===== config.mk =====
export PLATFORM = ihp-sg13g2
export DESIGN_NAME = ir_frame_ctrl
export DESIGN_NICKNAME = d
export VERILOG_FILES = /design/src/rtl/ir_frame_ctrl.sv
export SDC_FILE = /design/constraint.sdc
export NUM_CORES = 1
export LEC_CHECK = 0
export BUFFER_PORTS_ARGS = -buffer_cell sg13g2_buf_2
export CORE_AREA = 18 18 155 158
export DETAILED_ROUTE_END_ITERATION = 7
export DIE_AREA = 0 0 173 176
export MAX_ROUTING_LAYER = Metal4
export PLACE_DENSITY = 0.75
export REMOVE_ABC_BUFFERS = 1
export SYNTH_ARGS = -nofsm -noshare
export SYNTH_HDL_FRONTEND = slang
export SYNTH_SLANG_ARGS = --single-unit

===== constraint.sdc =====
create_clock -name clk -period 2.06 [get_ports clk]
set_clock_uncertainty 0.15 [all_clocks]
set_input_delay 0.412 -clock clk [delete_from_list [all_inputs] [get_ports clk]]
set_output_delay 0.412 -clock clk [all_outputs]
set_load 0.05 [all_outputs]

===== src/rtl/ir_frame_ctrl.sv =====
// rtl/ir_frame_ctrl.sv - NEC-style IR frame sequencer driving per-bit assembler strobes
// Define IR_REPEAT_EN to decode the repeat code; otherwise it is rejected as an error.
module ir_frame_ctrl #(
    parameter int UNIT_CYC = 28125
) (
    input  logic       clk,
    input  logic       rst_n,
    input  logic       ir_in,
    output logic [7:0] ordem,
    output logic       b,
    output logic       enable,
    output logic [1:0] byte_idx,
    output logic [7:0] addr_o,
    output logic [7:0] cmd_o,
    output logic       frame_valid,
    output logic       repeat_o,
    output logic       err_o,
    output logic       busy
);
    localparam int HALF = (UNIT_CYC / 2 < 1) ? 1 : UNIT_CYC / 2;
    localparam int PW = (HALF > 1) ? $clog2(HALF) : 1;
    localparam logic [PW-1:0] HALF_M1 = PW'(HALF - 1);

    typedef enum logic [2:0] {
        IDLE, LEAD_MARK, LEAD_SPACE, BIT_MARK, BIT_SPACE, STOP_MARK
    } state_t;

    logic          r_sync1, r_sync2, r_ir_d;
    logic [PW-1:0] r_presc;
    logic [5:0]    r_width;
    state_t        r_state;
    logic [4:0]    r_k;
    logic [31:0]   r_frame;
    logic          r_is_rep;
    logic [7:0]    r_ordem, r_addr, r_cmd;
    logic [1:0]    r_byte_idx;
    logic          r_b, r_enable, r_fv, r_rep, r_err;

    logic w_rise, w_fall, w_edge, w_tmo, w_edge_ok, w_bad;
    logic w_lead_mark, w_lead_space, w_short, w_long, w_chk_ok;

    assign w_fall = r_ir_d & ~r_sync2;
    assign w_rise = ~r_ir_d & r_sync2;
    assign w_edge = w_fall | w_rise;
    assign w_tmo  = (r_width >= 6'd41);

    assign w_lead_mark  = (r_width >= 6'd24) && (r_width <= 6'd40);
    assign w_lead_space = (r_width >= 6'd12) && (r_width <= 6'd20);
    assign w_short      = (r_width >= 6'd1)  && (r_width <= 6'd3);
    assign w_long       = (r_width >= 6'd4)  && (r_width <= 6'd8);
    assign w_chk_ok     = (r_frame[15:8] == ~r_frame[7:0]) &&
                          (r_frame[31:24] == ~r_frame[23:16]);

`ifdef IR_REPEAT_EN
    logic w_rep_space;
    assign w_rep_space = (r_width >= 6'd6) && (r_width <= 6'd10);
`endif

    // Half-unit width measurement, restarted on every synchronized edge.
    always_ff @(posedge clk or negedge rst_n) begin
        if (!rst_n) begin
            r_sync1 <= 1'b1;
            r_sync2 <= 1'b1;
            r_ir_d  <= 1'b1;
            r_presc <= '0;
            r_width <= '0;
        end else begin
            r_sync1 <= ir_in;
            r_sync2 <= r_sync1;
            r_ir_d  <= r_sync2;
            if (w_edge) begin
                r_presc <= '0;
                r_width <= '0;
            end else if (r_presc == HALF_M1) begin
                r_presc <= '0;
                if (r_width != 6'd63)
                    r_width <= r_width + 6'd1;
            end else begin
                r_presc <= r_presc + 1'b1;
            end
        end
    end

    always_comb begin
        w_edge_ok = 1'b0;
        case (r_state)
            LEAD_MARK:  w_edge_ok = w_lead_mark;
            LEAD_SPACE: begin
                w_edge_ok = w_lead_space;
`ifdef IR_REPEAT_EN
                if (w_rep_space)
                    w_edge_ok = 1'b1;
`endif
            end
            BIT_MARK:   w_edge_ok = w_short;
            BIT_SPACE:  w_edge_ok = w_short | w_long;
            STOP_MARK:  w_edge_ok = w_short && (r_is_rep || w_chk_ok);
            default:    w_edge_ok = 1'b0;
        endcase
    end

    // An edge always takes priority over a coincident timeout.
    assign w_bad = (r_state != IDLE) && (w_edge ? !w_edge_ok : w_tmo);

    always_ff @(posedge clk or negedge rst_n) begin
        if (!rst_n) begin
            r_state    <= IDLE;
            r_k        <= '0;
            r_frame    <= '0;
            r_is_rep   <= 1'b0;
            r_ordem    <= '0;
            r_b        <= 1'b0;
            r_byte_idx <= '0;
            r_addr     <= '0;
            r_cmd      <= '0;
            r_enable   <= 1'b0;
            r_fv       <= 1'b0;
            r_rep      <= 1'b0;
            r_err      <= 1'b0;
        end else begin
            r_enable <= 1'b0;
            r_fv     <= 1'b0;
            r_rep    <= 1'b0;
            r_err    <= 1'b0;
            if (w_bad) begin
                r_err   <= 1'b1;
                r_state <= IDLE;
            end else if (w_edge) begin
                case (r_state)
                    IDLE: if (w_fall) r_state <= LEAD_MARK;
                    LEAD_MARK: r_state <= LEAD_SPACE;
                    LEAD_SPACE: begin
                        r_k      <= '0;
                        r_is_rep <= 1'b0;
                        r_state  <= BIT_MARK;
`ifdef IR_REPEAT_EN
                        if (w_rep_space) begin
                            r_is_rep <= 1'b1;
                            r_state  <= STOP_MARK;
                        end
`endif
                    end
                    BIT_MARK: r_state <= BIT_SPACE;
                    BIT_SPACE: begin
                        r_b          <= w_long;
                        r_ordem      <= {5'd0, ~r_k[2:0]};
                        r_byte_idx   <= r_k[4:3];
                        r_enable     <= 1'b1;
                        r_frame[r_k] <= w_long;
                        r_k          <= r_k + 5'd1;
                        r_state      <= (r_k == 5'd31) ? STOP_MARK : BIT_MARK;
                    end
                    STOP_MARK: begin
                        r_state <= IDLE;
                        if (r_is_rep) begin
                            r_rep <= 1'b1;
                        end else begin
                            r_fv   <= 1'b1;
                            r_addr <= r_frame[7:0];
                            r_cmd  <= r_frame[23:16];
                        end
                    end
                    default: r_state <= IDLE;
                endcase
            end
        end
    end

    assign ordem       = r_ordem;
    assign b           = r_b;
    assign enable      = r_enable;
    assign byte_idx    = r_byte_idx;
    assign addr_o      = r_addr;
    assign cmd_o       = r_cmd;
    assign frame_valid = r_fv;
    assign repeat_o    = r_rep;
    assign err_o       = r_err;
    assign busy        = (r_state != IDLE);
endmodule

==> qor.csv, run 1 <==
metric,value,unit
status,"complete, but fails checks",
violations,fanout limit,
min_delay_path_depth,2,
synthFlopType,dfrbpq_1,
hold-path-endpoint,r_sync1$_DFF_PN1_,
cts_tree,done,
synth_xor_area_share,5.95,%
p_sw_share,17.1,%
p_sw,0.628,mW
synth_seq_cells,88,
synth_area_leaders,"dfrbpq_1, mux2_1, xnor2_1",
r2r_slack,0.23,ns
worstMarginPinSlew,0.353,ns
synth_compound_area_share,3.04,%
ir_worst_vdd,4950,uV
p_total,3.66,mW
power_frac_seq,65.4,%
muxShareOfSynthArea,12.0,%
drc_errors,0,
hp-start,ir_in,
hp-class,input port to flop,
first_iter_violations,153,
yosys_warnings,1,
firstDrtPassIters,4,
critPathRequiredTime,2.13,ns
die_h,176,microns
setup_tns,0,ns
grt_pass1_wl,20200,microns
final_core_util,47.0,%
ctsHtreeMaxLevel,4,
vias_per_cell,6.36,
leakage,656,nW
cts_root_buffer,buf_4,
rr_worst_depth,8,
yosysUniqueCellTypes,37,
rsz0062_at_grt,no,
synthCells,418,
fin_crit,1.83,ns
metal3RoutedLength,5810,microns
hold_violations,0,
wl,12500,microns
clockBufferDepth,2,
p_clk_share,27.9,%
reg2reg_from,r_width[2]$_DFFE_PN0P_,
gr-usage-all-layers,8.02,%
antenna_found_initial,0,
end_kind,flop,
drt-metal2-wl,6460,microns
cp.arrival,1.90,ns
gp_congestion,0.615,
fp.dieW,173,microns
yosysMostFrequentCell,dfrbpq_1,
r2r_end,r_frame[13]$_DFFE_PN0P_,
slew_headroom,85.9,%
slew_viol_final,0,
fmax,546,MHz
avgRoutedWirePerCell,26.4,microns
powerDensity,420,mW/mm^2
yosys.area.top_type,dfrbpq_1,
vias,3010,
cts_buffers,17,
cts-resized-gates,0,
antenna_left,0,
setup_violations,0,
grt_max_degree,17,
wl_metal4,240,microns
fillers,1058,
drive_above_1_share,15.0,%
syn2layout_area_growth,5.03,%
dieArea,0.0304,sq mm
portBuffers,28,
numClockSinks,88,
fp-row-count,36,
grt_pass1_vias,3194,
core_area,0.0186,sq mm
cp_max_fo,8,
postLayoutCellArea,0.00872,sq mm
period_share,88.8,%
cp-start-kind,flop,
synth_top_area_share,51.9,%
synth-simple-area-share,18.9,%
clk_pin_slew,0.03,ns
hold_buffers,0,
tap_cells,0,
syn_area_per_cell,19.9,sq um
pwr-share-comb,6.7,%
diodes,0,
yosysSeqAreaShare,51.9,%
path_class,flop to flop,
synth_common_cells,"dfrbpq_1, mux2_1, nor2_1, nor3_1, xnor2_1",
dpl.hpwl,9580,microns
overflow,0,
synth_comb_area_leader,simple AND/OR/NAND/NOR gates,
start_util,44.7,%
fanout_violations,1,
internal_power,3.04,mW
maxCapViolCount,0,
io_pins,35,
syn_area,0.00830,sq mm
dpl_cell_area,0.00825,sq mm
insertion_delay,0.34,ns
finalNetCount,470,
==> stage by stage <==
stage	setup WS, ns	instances	hold WS [ns]
global route	0.0983	473	0.00950
global placement	0.290	446	0.0454
CTS	0.146	471	0.0188
finish	0.230	473	0.0324
floorplan	-0.683	384	0.0336
detailed placement	0.173	446	0.0467
==> metal layers <==
layer	share of wire [%]	global-route usage [%]
Metal2	52	14.1
Metal3	46	9.45
Metal4	1.9	0
Metal5	0	-
==> state kept, by name (all words and copies together), names as in the netlist <==
register / count
r_ir_d: 1
r_state: 3
byte_idx: 2
r_sync2: 1
ordem: 3
b: 1
r_frame: 32
addr_o: 8
r_sync1: 1
enable: 1
cmd_o: 8
frame_valid: 1
err_o: 1
r_k: 5
r_width: 6
r_presc: 14
==> kinds of logic after synthesis <==
kind of cell           after synthesis
AO/OA/AOI/OAI                       25
XOR/XNOR                            34
buffers and inverters               52
flip-flops                          88
multiplexers                        55
other                                1
AND/OR/NAND/NOR                    163
==> power groups by stage <==
stage	Sequential, mW	Combinational [mW]	Clock, mW
5_1_grt	2.40	0.272	1.11
3_5_place_dp	2.42	0.245	0
3_3_place_gp	2.41	0.243	0
6_report	2.40	0.247	1.02
2_1_floorplan	2.43	0.144	0
4_1_cts	2.39	0.246	1.05
==> cell type report <==
class	instances	area, sq um	share of cell area, %
clock inverters	8	43.5	0.500
inverters	13	74.4	0.853
flip-flops and latches	88	4310	49.5
tie cells	6	43.5	0.500
clock buffers	17	392	4.50
multi-input cells	277	3310	38.0
repair buffers	64	539	6.18
==> placed cells by master, fill, tap and decap left out, drive strengths merged, types with 7 or more instances in the layout <==
cell | synthesis | final
o21ai | 12 | 12
inv | 13 | 21
mux2 | 55 | 55
nand3 | 15 | 15
a21oi | 7 | 7
nand2b | 11 | 11
xor2 | 8 | 8
xnor2 | 26 | 26
nand2 | 23 | 23
nor2 | 31 | 31
nor3 | 39 | 39
buf | 38 | 81
dfrbpq | 88 | 88
nor4 | 10 | 10
or2 | 11 | 11
==> critical path, cell delays in order (launching register included) <==
cell and delay [ns]:
dfrbpq_1 0.25, nor4_2 0.21, nand4_1 0.16, a221oi_1 0.18, a221oi_1 0.10, buf_8 0.12
buf_1 0.15, nor3_1 0.18, mux2_1 0.20
==> worst max-delay path by stage <==
stage                                       from                 endpoint  slack [ns]  cells after the start
after floorplan                 r_ir_d$_DFF_PN1_            b$_DFFE_PN0P_       -0.68                      6
after detailed placement        r_ir_d$_DFF_PN1_       r_k[2]$_DFFE_PN0P_        0.17                      8
after global placement    r_width[2]$_DFFE_PN0P_   r_frame[7]$_DFFE_PN0P_        0.29                      7
after CTS                       r_ir_d$_DFF_PN1_       r_k[4]$_DFFE_PN0P_        0.15                      8
after global routing      r_state[2]$_DFFE_PN0P_  r_frame[13]$_DFFE_PN0P_         0.1                      8
final                     r_width[2]$_DFFE_PN0P_  r_frame[13]$_DFFE_PN0P_        0.23                      8
==> repair_timing <==
action,in CTS,in global routing
setup buffers,0,2
endpoints found under the setup margin,0,4
hold endpoints to repair,0,0
No activity file was read; power rests on OpenSTA's default activity.
==> run 2, diff against run 1 <==
--- a/config.mk
+++ b/config.mk
@@ -6,11 +6,11 @@
 export NUM_CORES = 1
 export LEC_CHECK = 0
 export BUFFER_PORTS_ARGS = -buffer_cell sg13g2_buf_2
-export CORE_AREA = 18 18 155 158
+export CORE_AREA = 18 18 116 215
 export DETAILED_ROUTE_END_ITERATION = 7
-export DIE_AREA = 0 0 173 176
+export DIE_AREA = 0 0 134 233
 export MAX_ROUTING_LAYER = Metal4
-export PLACE_DENSITY = 0.75
+export PLACE_DENSITY = 0.66
 export REMOVE_ABC_BUFFERS = 1
 export SYNTH_ARGS = -nofsm -noshare
 export SYNTH_HDL_FRONTEND = slang
==> run 2 against run 1 <==
The run still ends with fanout limit unresolved. Power rose by 18%. Core utilization rose by 1.4 points. Worst setup slack improved by 0.037 ns. Combinational power fell by 3%. Via count rose by 2.3%. Sequential cell count did not move.
==> qor.csv, run 2 (same netlist as run 1, synthesis figures left out) <==
metric,value,unit,change
status,"complete, but fails checks",,
violations,fanout limit,,
p_sw_share,16.7,%,-0.45 points
io_pins,35,,unchanged
slew_headroom,83.7,%,-2.3 points
drive_above_1_share,14.9,%,-0.13 points
hp-class,flop to flop,,
powerDensity,477,mW/mm^2,+13%
period_share,87.0,%,-1.8 points
postLayoutCellArea,0.00909,sq mm,+4.3%
critPathRequiredTime,2.09,ns,-0.04 ns
gp_congestion,0.609,,-1.1%
hold-worst-slack,0.0457,ns,+0.0132 ns
cp.arrival,1.82,ns,-0.08 ns
finalNetCount,474,,+0.85%
cp-start-kind,flop,,
clockBufferDepth,2,,unchanged
ctsHtreeMaxLevel,4,,unchanged
overflow,0,,unchanged
dieArea,0.0312,sq mm,+2.5%
gr-usage-all-layers,8.58,%,+0.56 points
grt_pass1_vias,3088,,-3.3%
wl,13300,microns,+6.6%
start_util,44.2,%,-0.56 points
vias_per_cell,6.45,,+1.4%
fp-row-count,51,,+42%
rsz0062_at_grt,no,,
pwr-share-comb,5.5,%,-1.2 points
grt_pass1_wl,21000,microns,+3.8%
portBuffers,28,,unchanged
firstDrtPassIters,4,,unchanged
power_frac_seq,55.4,%,-10 points
p_clk_share,39.1,%,+11 points
cts_setup_buffers,0,,unchanged
reg_top3,"r_frame x32, r_presc x14",,
clk_pin_slew,0.03,ns,about the same
insertion_delay,0.30,ns,-0.04 ns
dp.cells,452,,+1.3%
core_area,0.0188,sq mm,+1.3%
fp.dieW,134,microns,-23%
hold_violations,0,,unchanged
final_cells,477,,+0.85%
diodes,0,,unchanged
antenna_left,0,,unchanged
leakage,654,nW,-0.35%
end_kind,flop,,
dpl.hpwl,10200,microns,+6.5%
layout.cells.most_common,dfrbpq_1,,
avgRoutedWirePerCell,27.9,microns,+5.7%
die_h,233,microns,+32%
ir_worst_vdd,4850,uV,-2.1%
cts_root_buffer,buf_8,,
fillers,1075,,+1.6%
path_class,flop to flop,,
top_register,r_frame,,
dpl_cell_area,0.00830,sq mm,+0.62%
fanout_violations,1,,unchanged
slew_viol_final,0,,unchanged
antenna_found_initial,0,,unchanged
worstMarginPinSlew,0.410,ns,+0.0570 ns
syn2layout_area_growth,9.58,%,
p_sw,0.724,mW,+15%
drc_errors,0,,unchanged
cp_max_fo,8,,unchanged
setup_violations,0,,unchanged
maxCapViolCount,0,,unchanged
cts_buffers,17,,unchanged
cts_tree,done,,
hold_buffers,0,,unchanged
fin_crit,1.79,ns,-0.0372 ns
internal_power,3.61,mW,+19%
tap_cells,0,,unchanged
final_cell_mix,"dfrbpq_1, mux2_1, buf_1",,
fmax,558,MHz,+2.1%
first_iter_violations,222,,+45%
cts-resized-gates,0,,unchanged
largest_reg_flops,32,,unchanged
vias,3079,,+2.3%
numClockSinks,88,,unchanged
grt_max_degree,17,,unchanged
==> run 2: path summary, 6_finish.rpt <==
check | slack [ns] | end | startpoint | cells after the start
worst min register to register | 0.05 | r_sync2$_DFF_PN1_ | r_sync1$_DFF_PN1_ | 0
worst min-delay path | 0.05 | r_sync2$_DFF_PN1_ | r_sync1$_DFF_PN1_ | 0
max in group asynchronous | 1.06 | r_width[3]$_DFFE_PN0P_ | rst_n | 3
min in group asynchronous | 0.23 | r_sync1$_DFF_PN1_ | rst_n | 1
worst max-delay path | 0.27 | r_frame[13]$_DFFE_PN0P_ | r_ir_d$_DFF_PN1_ | 8
worst max register to register | 0.27 | r_frame[13]$_DFFE_PN0P_ | r_ir_d$_DFF_PN1_ | 8
==> run 2: critical path, cell delays in order (launching register included) <==
cell and delay (ns):
dfrbpq_1 0.20, xnor2_1 0.16, or4_1 0.24, nor4_2 0.13, a221oi_1 0.13, buf_2 0.15
buf_2 0.15, nor3_1 0.16, mux2_1 0.20
==> run 2: power groups by stage <==
stage	logic [mW]	registers (mW)	clock network, mW
floorplan	0.144	2.43	0
global placement	0.242	2.42	0
detailed placement	0.241	2.42	0
CTS	0.244	2.40	1.73
global route	0.263	2.41	1.79
finish	0.240	2.40	1.69
==> run 2: final cells by class <==
type,count,area (sq um),area share [%]
Sequential cell,88,4310,47.4
Timing Repair Buffer,68,559,6.15
Multi-Input combinational cell,277,3310,36.4
Inverter,13,74.4,0.818
Clock inverter,8,43.5,0.479
Tie cell,6,43.5,0.479
Clock buffer,17,749,8.24
==> run 2: metrics by stage <==
step	utilization [%]	total power, mW	worst slack [ns]	setup TNS (ns)
after global placement	44.2	2.66	0.317	0
final	48.4	4.34	0.267	0
after detailed placement	44.2	2.67	0.291	0
after floorplan	-	2.57	-0.683	-26.56
after global routing	48.4	4.46	0.145	0
after CTS	48.4	4.38	0.284	0
==> run 2: routing by layer <==
| metal | GRT usage, % | wire (microns) | vias up |
|---|---|---|---|
| Metal4 | 0.634 | 732 | 0 |
| Metal3 | 8.05 | 4950 | 85 |
| Metal2 | 17.2 | 7650 | 1392 |
| Metal5 | - | 0 | - |
| Metal1 | - | - | 1602 |
==> run 3, diff against run 2 <==
--- a/config.mk
+++ b/config.mk
@@ -5,10 +5,12 @@
 export SDC_FILE = /design/constraint.sdc
 export NUM_CORES = 1
 export LEC_CHECK = 0
+export ABC_AREA = 1
 export BUFFER_PORTS_ARGS = -buffer_cell sg13g2_buf_2
-export CORE_AREA = 18 18 116 215
+export CAP_MARGIN = 10
+export CORE_AREA = 18 18 114 211
 export DETAILED_ROUTE_END_ITERATION = 7
-export DIE_AREA = 0 0 134 233
+export DIE_AREA = 0 0 132 229
 export MAX_ROUTING_LAYER = Metal4
 export PLACE_DENSITY = 0.66
 export REMOVE_ABC_BUFFERS = 1
==> run 3 against run 2 <==
The run still ends with fanout limit unresolved. Cell count up 23%. Clock-buffer cell count unchanged. Combinational power up 110%. Via count up 13%. Non-clock buffer count up 8. Highest routed layer unchanged.
==> qor.csv, run 3 <==
metric,value,unit,change
status,"complete, but fails checks",,
violations,fanout limit,,
vias,3472,,+13%
period_share,93.4,%,+6.4 points
final_core_util,50.9,%,+2.5 points
hold_violations,0,,unchanged
yosys_warnings,1,,unchanged
leakage,604,nW,-7.6%
synth_top_area_share,53.9,%,+2.0 points
wl,13500,microns,+1.5%
critPathLaunch,r_state[0]$_DFFE_PN0P_,,
clockBufferDepth,2,,unchanged
hp-class,flop to flop,,
yosys.area.top_type,dfrbpq_1,,
final_cell_mix,"nand2_1, dfrbpq_1, inv_1",,
synth_seq_cells,88,,unchanged
syn_area,0.00800,sq mm,-3.6%
diodes,0,,unchanged
avgRoutedWirePerCell,23.1,microns,-17%
cp_max_fo,8,,unchanged
wl_metal4,686,microns,-6.3%
tap_cells,0,,unchanged
drt-metal2-wl,8210,microns,+7.3%
top_layer,Metal4,,
syn_area_per_cell,15.9,sq um,-20%
critPathRequiredTime,2.09,ns,about the same
core_area,0.0181,sq mm,-3.9%
maxCapViolCount,0,,unchanged
fmax,520,MHz,-6.8%
synth_area_leaders,"dfrbpq_1, nand2_1, nand3_1",,
largest_reg_flops,32,,unchanged
pwr-share-comb,10.9,%,+5.4 points
start_util,44.3,%,+0.12 points
fanout_violations,1,,unchanged
fp-row-count,50,,-2.0%
finalNetCount,582,,+23%
metal3RoutedLength,4630,microns,-6.5%
synthCells,504,,+21%
grt_pass1_vias,3525,,+14%
cp-start-kind,flop,,
path_buf_inv,3,,+1
drive_above_1_share,14.5,%,-0.35 points
place_ws,0.0469,ns,-0.244 ns
ir_worst_vdd,5950,uV,+23%
layout.cells.most_common,nand2_1,,
firstDrtPassIters,4,,unchanged
clk_pin_slew,0.03,ns,about the same
drc_errors,0,,unchanged
hold-worst-slack,0.0423,ns,-0.00337 ns
ctsHtreeMaxLevel,4,,unchanged
fp.dieW,132,microns,-1.5%
reg_top3,"r_frame x32, r_presc x14",,
p_clk_share,36.1,%,-3.0 points
grt_pass1_wl,21700,microns,+3.8%
grt_max_degree,17,,unchanged
worstMarginPinSlew,0.262,ns,-0.148 ns
first_iter_violations,263,,+18%
insertion_delay,0.30,ns,about the same
cp.arrival,1.95,ns,+0.13 ns
path_class,flop to flop,,
yosysSeqAreaShare,53.9,%,+2.0 points
antenna_left,0,,unchanged
synthFlopType,dfrbpq_1,,
slew_viol_final,0,,unchanged
gr-usage-all-layers,9.18,%,+0.60 points
p_sw_share,20.3,%,+3.6 points
gp_congestion,0.610,,+0.21%
top_register,r_frame,,
internal_power,3.76,mW,+3.9%
cts_tree,done,,
p_sw,0.956,mW,+32%
setup_slack,0.135,ns,-0.132 ns
overflow,0,,unchanged
powerDensity,513,mW/mm^2,+7.5%
setup_violations,0,,unchanged
fin_crit,1.92,ns,+0.132 ns
portBuffers,28,,unchanged
yosysMostFrequentCell,nand2_1,,
yosysUniqueCellTypes,29,,-22%
slowest_stage,dfrbpq_1,,
cts_root_buffer,buf_8,,
reg2reg_from,r_state[0]$_DFFE_PN0P_,,
cts_buffers,17,,unchanged
vias_per_cell,5.94,,-8.1%
power_frac_seq,53.0,%,-2.4 points
io_pins,35,,unchanged
worst_path_largest_cell_delay,0.25,ns,about the same
dieArea,0.0302,sq mm,-3.2%
crit_family,simple AND/OR/NAND/NOR gates,,
end_kind,flop,,
numClockSinks,88,,unchanged
crit_chain,"nand3_1, nor2_1, nand2_1, nor2_2, nand3_1, nand2_1, a21oi_2, a21oi_2, nand3_1, buf_4, buf_1, nor2b_2, buf_8, nand2_2, nand2_1, nand2_1",,
syn2layout_area_growth,14.8,%,
die_h,229,microns,-1.7%
antenna_found_initial,0,,unchanged
slew_headroom,89.6,%,+5.9 points
synth_common_cells,"nand2_1, dfrbpq_1, nand3_1, inv_1, nor2_1",,
hp-start,r_sync1$_DFF_PN1_,,
dpl.hpwl,10600,microns,+4.2%
cpMostUsedCell,nand2_1,,
==> run 3: cell count changes after synthesis, sizes merged, moves of 12 or more <==
cell	previous run	this run
nand2	23	137
inv	13	54
mux2	55	14
nand3	15	54
xnor2	26	4
nor3	39	23
buf	38	25
nor2	31	43
==> run 3: path summary, 6_finish.rpt <==
check / to / slack (ns) / depth (start not counted)
max in group asynchronous: cmd_o[2]$_DFFE_PN0P_ / 1.04 / 3
max: r_frame[20]$_DFFE_PN0P_ / 0.14 / 16
min: r_sync2$_DFF_PN1_ / 0.04 / 0
min in group asynchronous: r_sync2$_DFF_PN1_ / 0.35 / 2
max reg2reg: r_frame[20]$_DFFE_PN0P_ / 0.14 / 16
min reg2reg: r_sync2$_DFF_PN1_ / 0.04 / 0
==> run 3: metal layers <==
layer / vias up / GRT usage [%]
Metal5: - / -
Metal3: 95 / 7.89
Metal4: 0 / 0.332
Metal2: 1548 / 19.8
Metal1: 1829 / -
==> run 3: power by group through the flow <==
stage	logic, mW	registers, mW	clock network, mW
after floorplan	0.259	2.58	0
after global placement	0.502	2.52	0
after detailed placement	0.505	2.52	0
after CTS	0.510	2.50	1.73
after global routing	0.561	2.51	1.79
final	0.512	2.50	1.70
==> run 3: cells by family (layout without fill, tap and decap cells) <==
group	after synthesis	after routing	share of synthesized area, %
other cells	1	6	0.0907
compound gates	36	36	4.40
simple gates	274	274	28.4
flops	88	88	53.9
xor+xnor	12	12	2.18
mux	14	14	3.18
buf+inv	79	155	7.83
==> run 3: cell type report <==
| cell class | count | area [sq um] |
|---|---|---|
| inverter | 54 | 303 |
| timing repair buffer | 76 | 677 |
| multi-input combinational | 336 | 3060 |
| clock inverter | 8 | 43.5 |
| clock buffer | 17 | 749 |
| fill | 1033 | 8870 |
| sequential | 88 | 4310 |
| tie | 6 | 43.5 |
==> run 3: repair_timing <==
| action | 4_1_cts | 5_1_grt |
|---|---|---|
| gates resized for setup | 0 | 1 |
| setup endpoints to repair | 0 | 37 |
| hold buffers | 0 | 0 |
| setup buffers | 0 | 7 |
==> run 3: stage by stage <==
step                      total power [mW]  std cells  setup TNS [ns]  cell area (sq um)
after floorplan                       2.84        484               0               7710
after global placement                3.02        553               0               8260
after detailed placement              3.03        553               0               8260
after CTS                             4.74        578               0               9060
after global routing                  4.86        585          -0.162               9180
final                                 4.71        585               0               9180
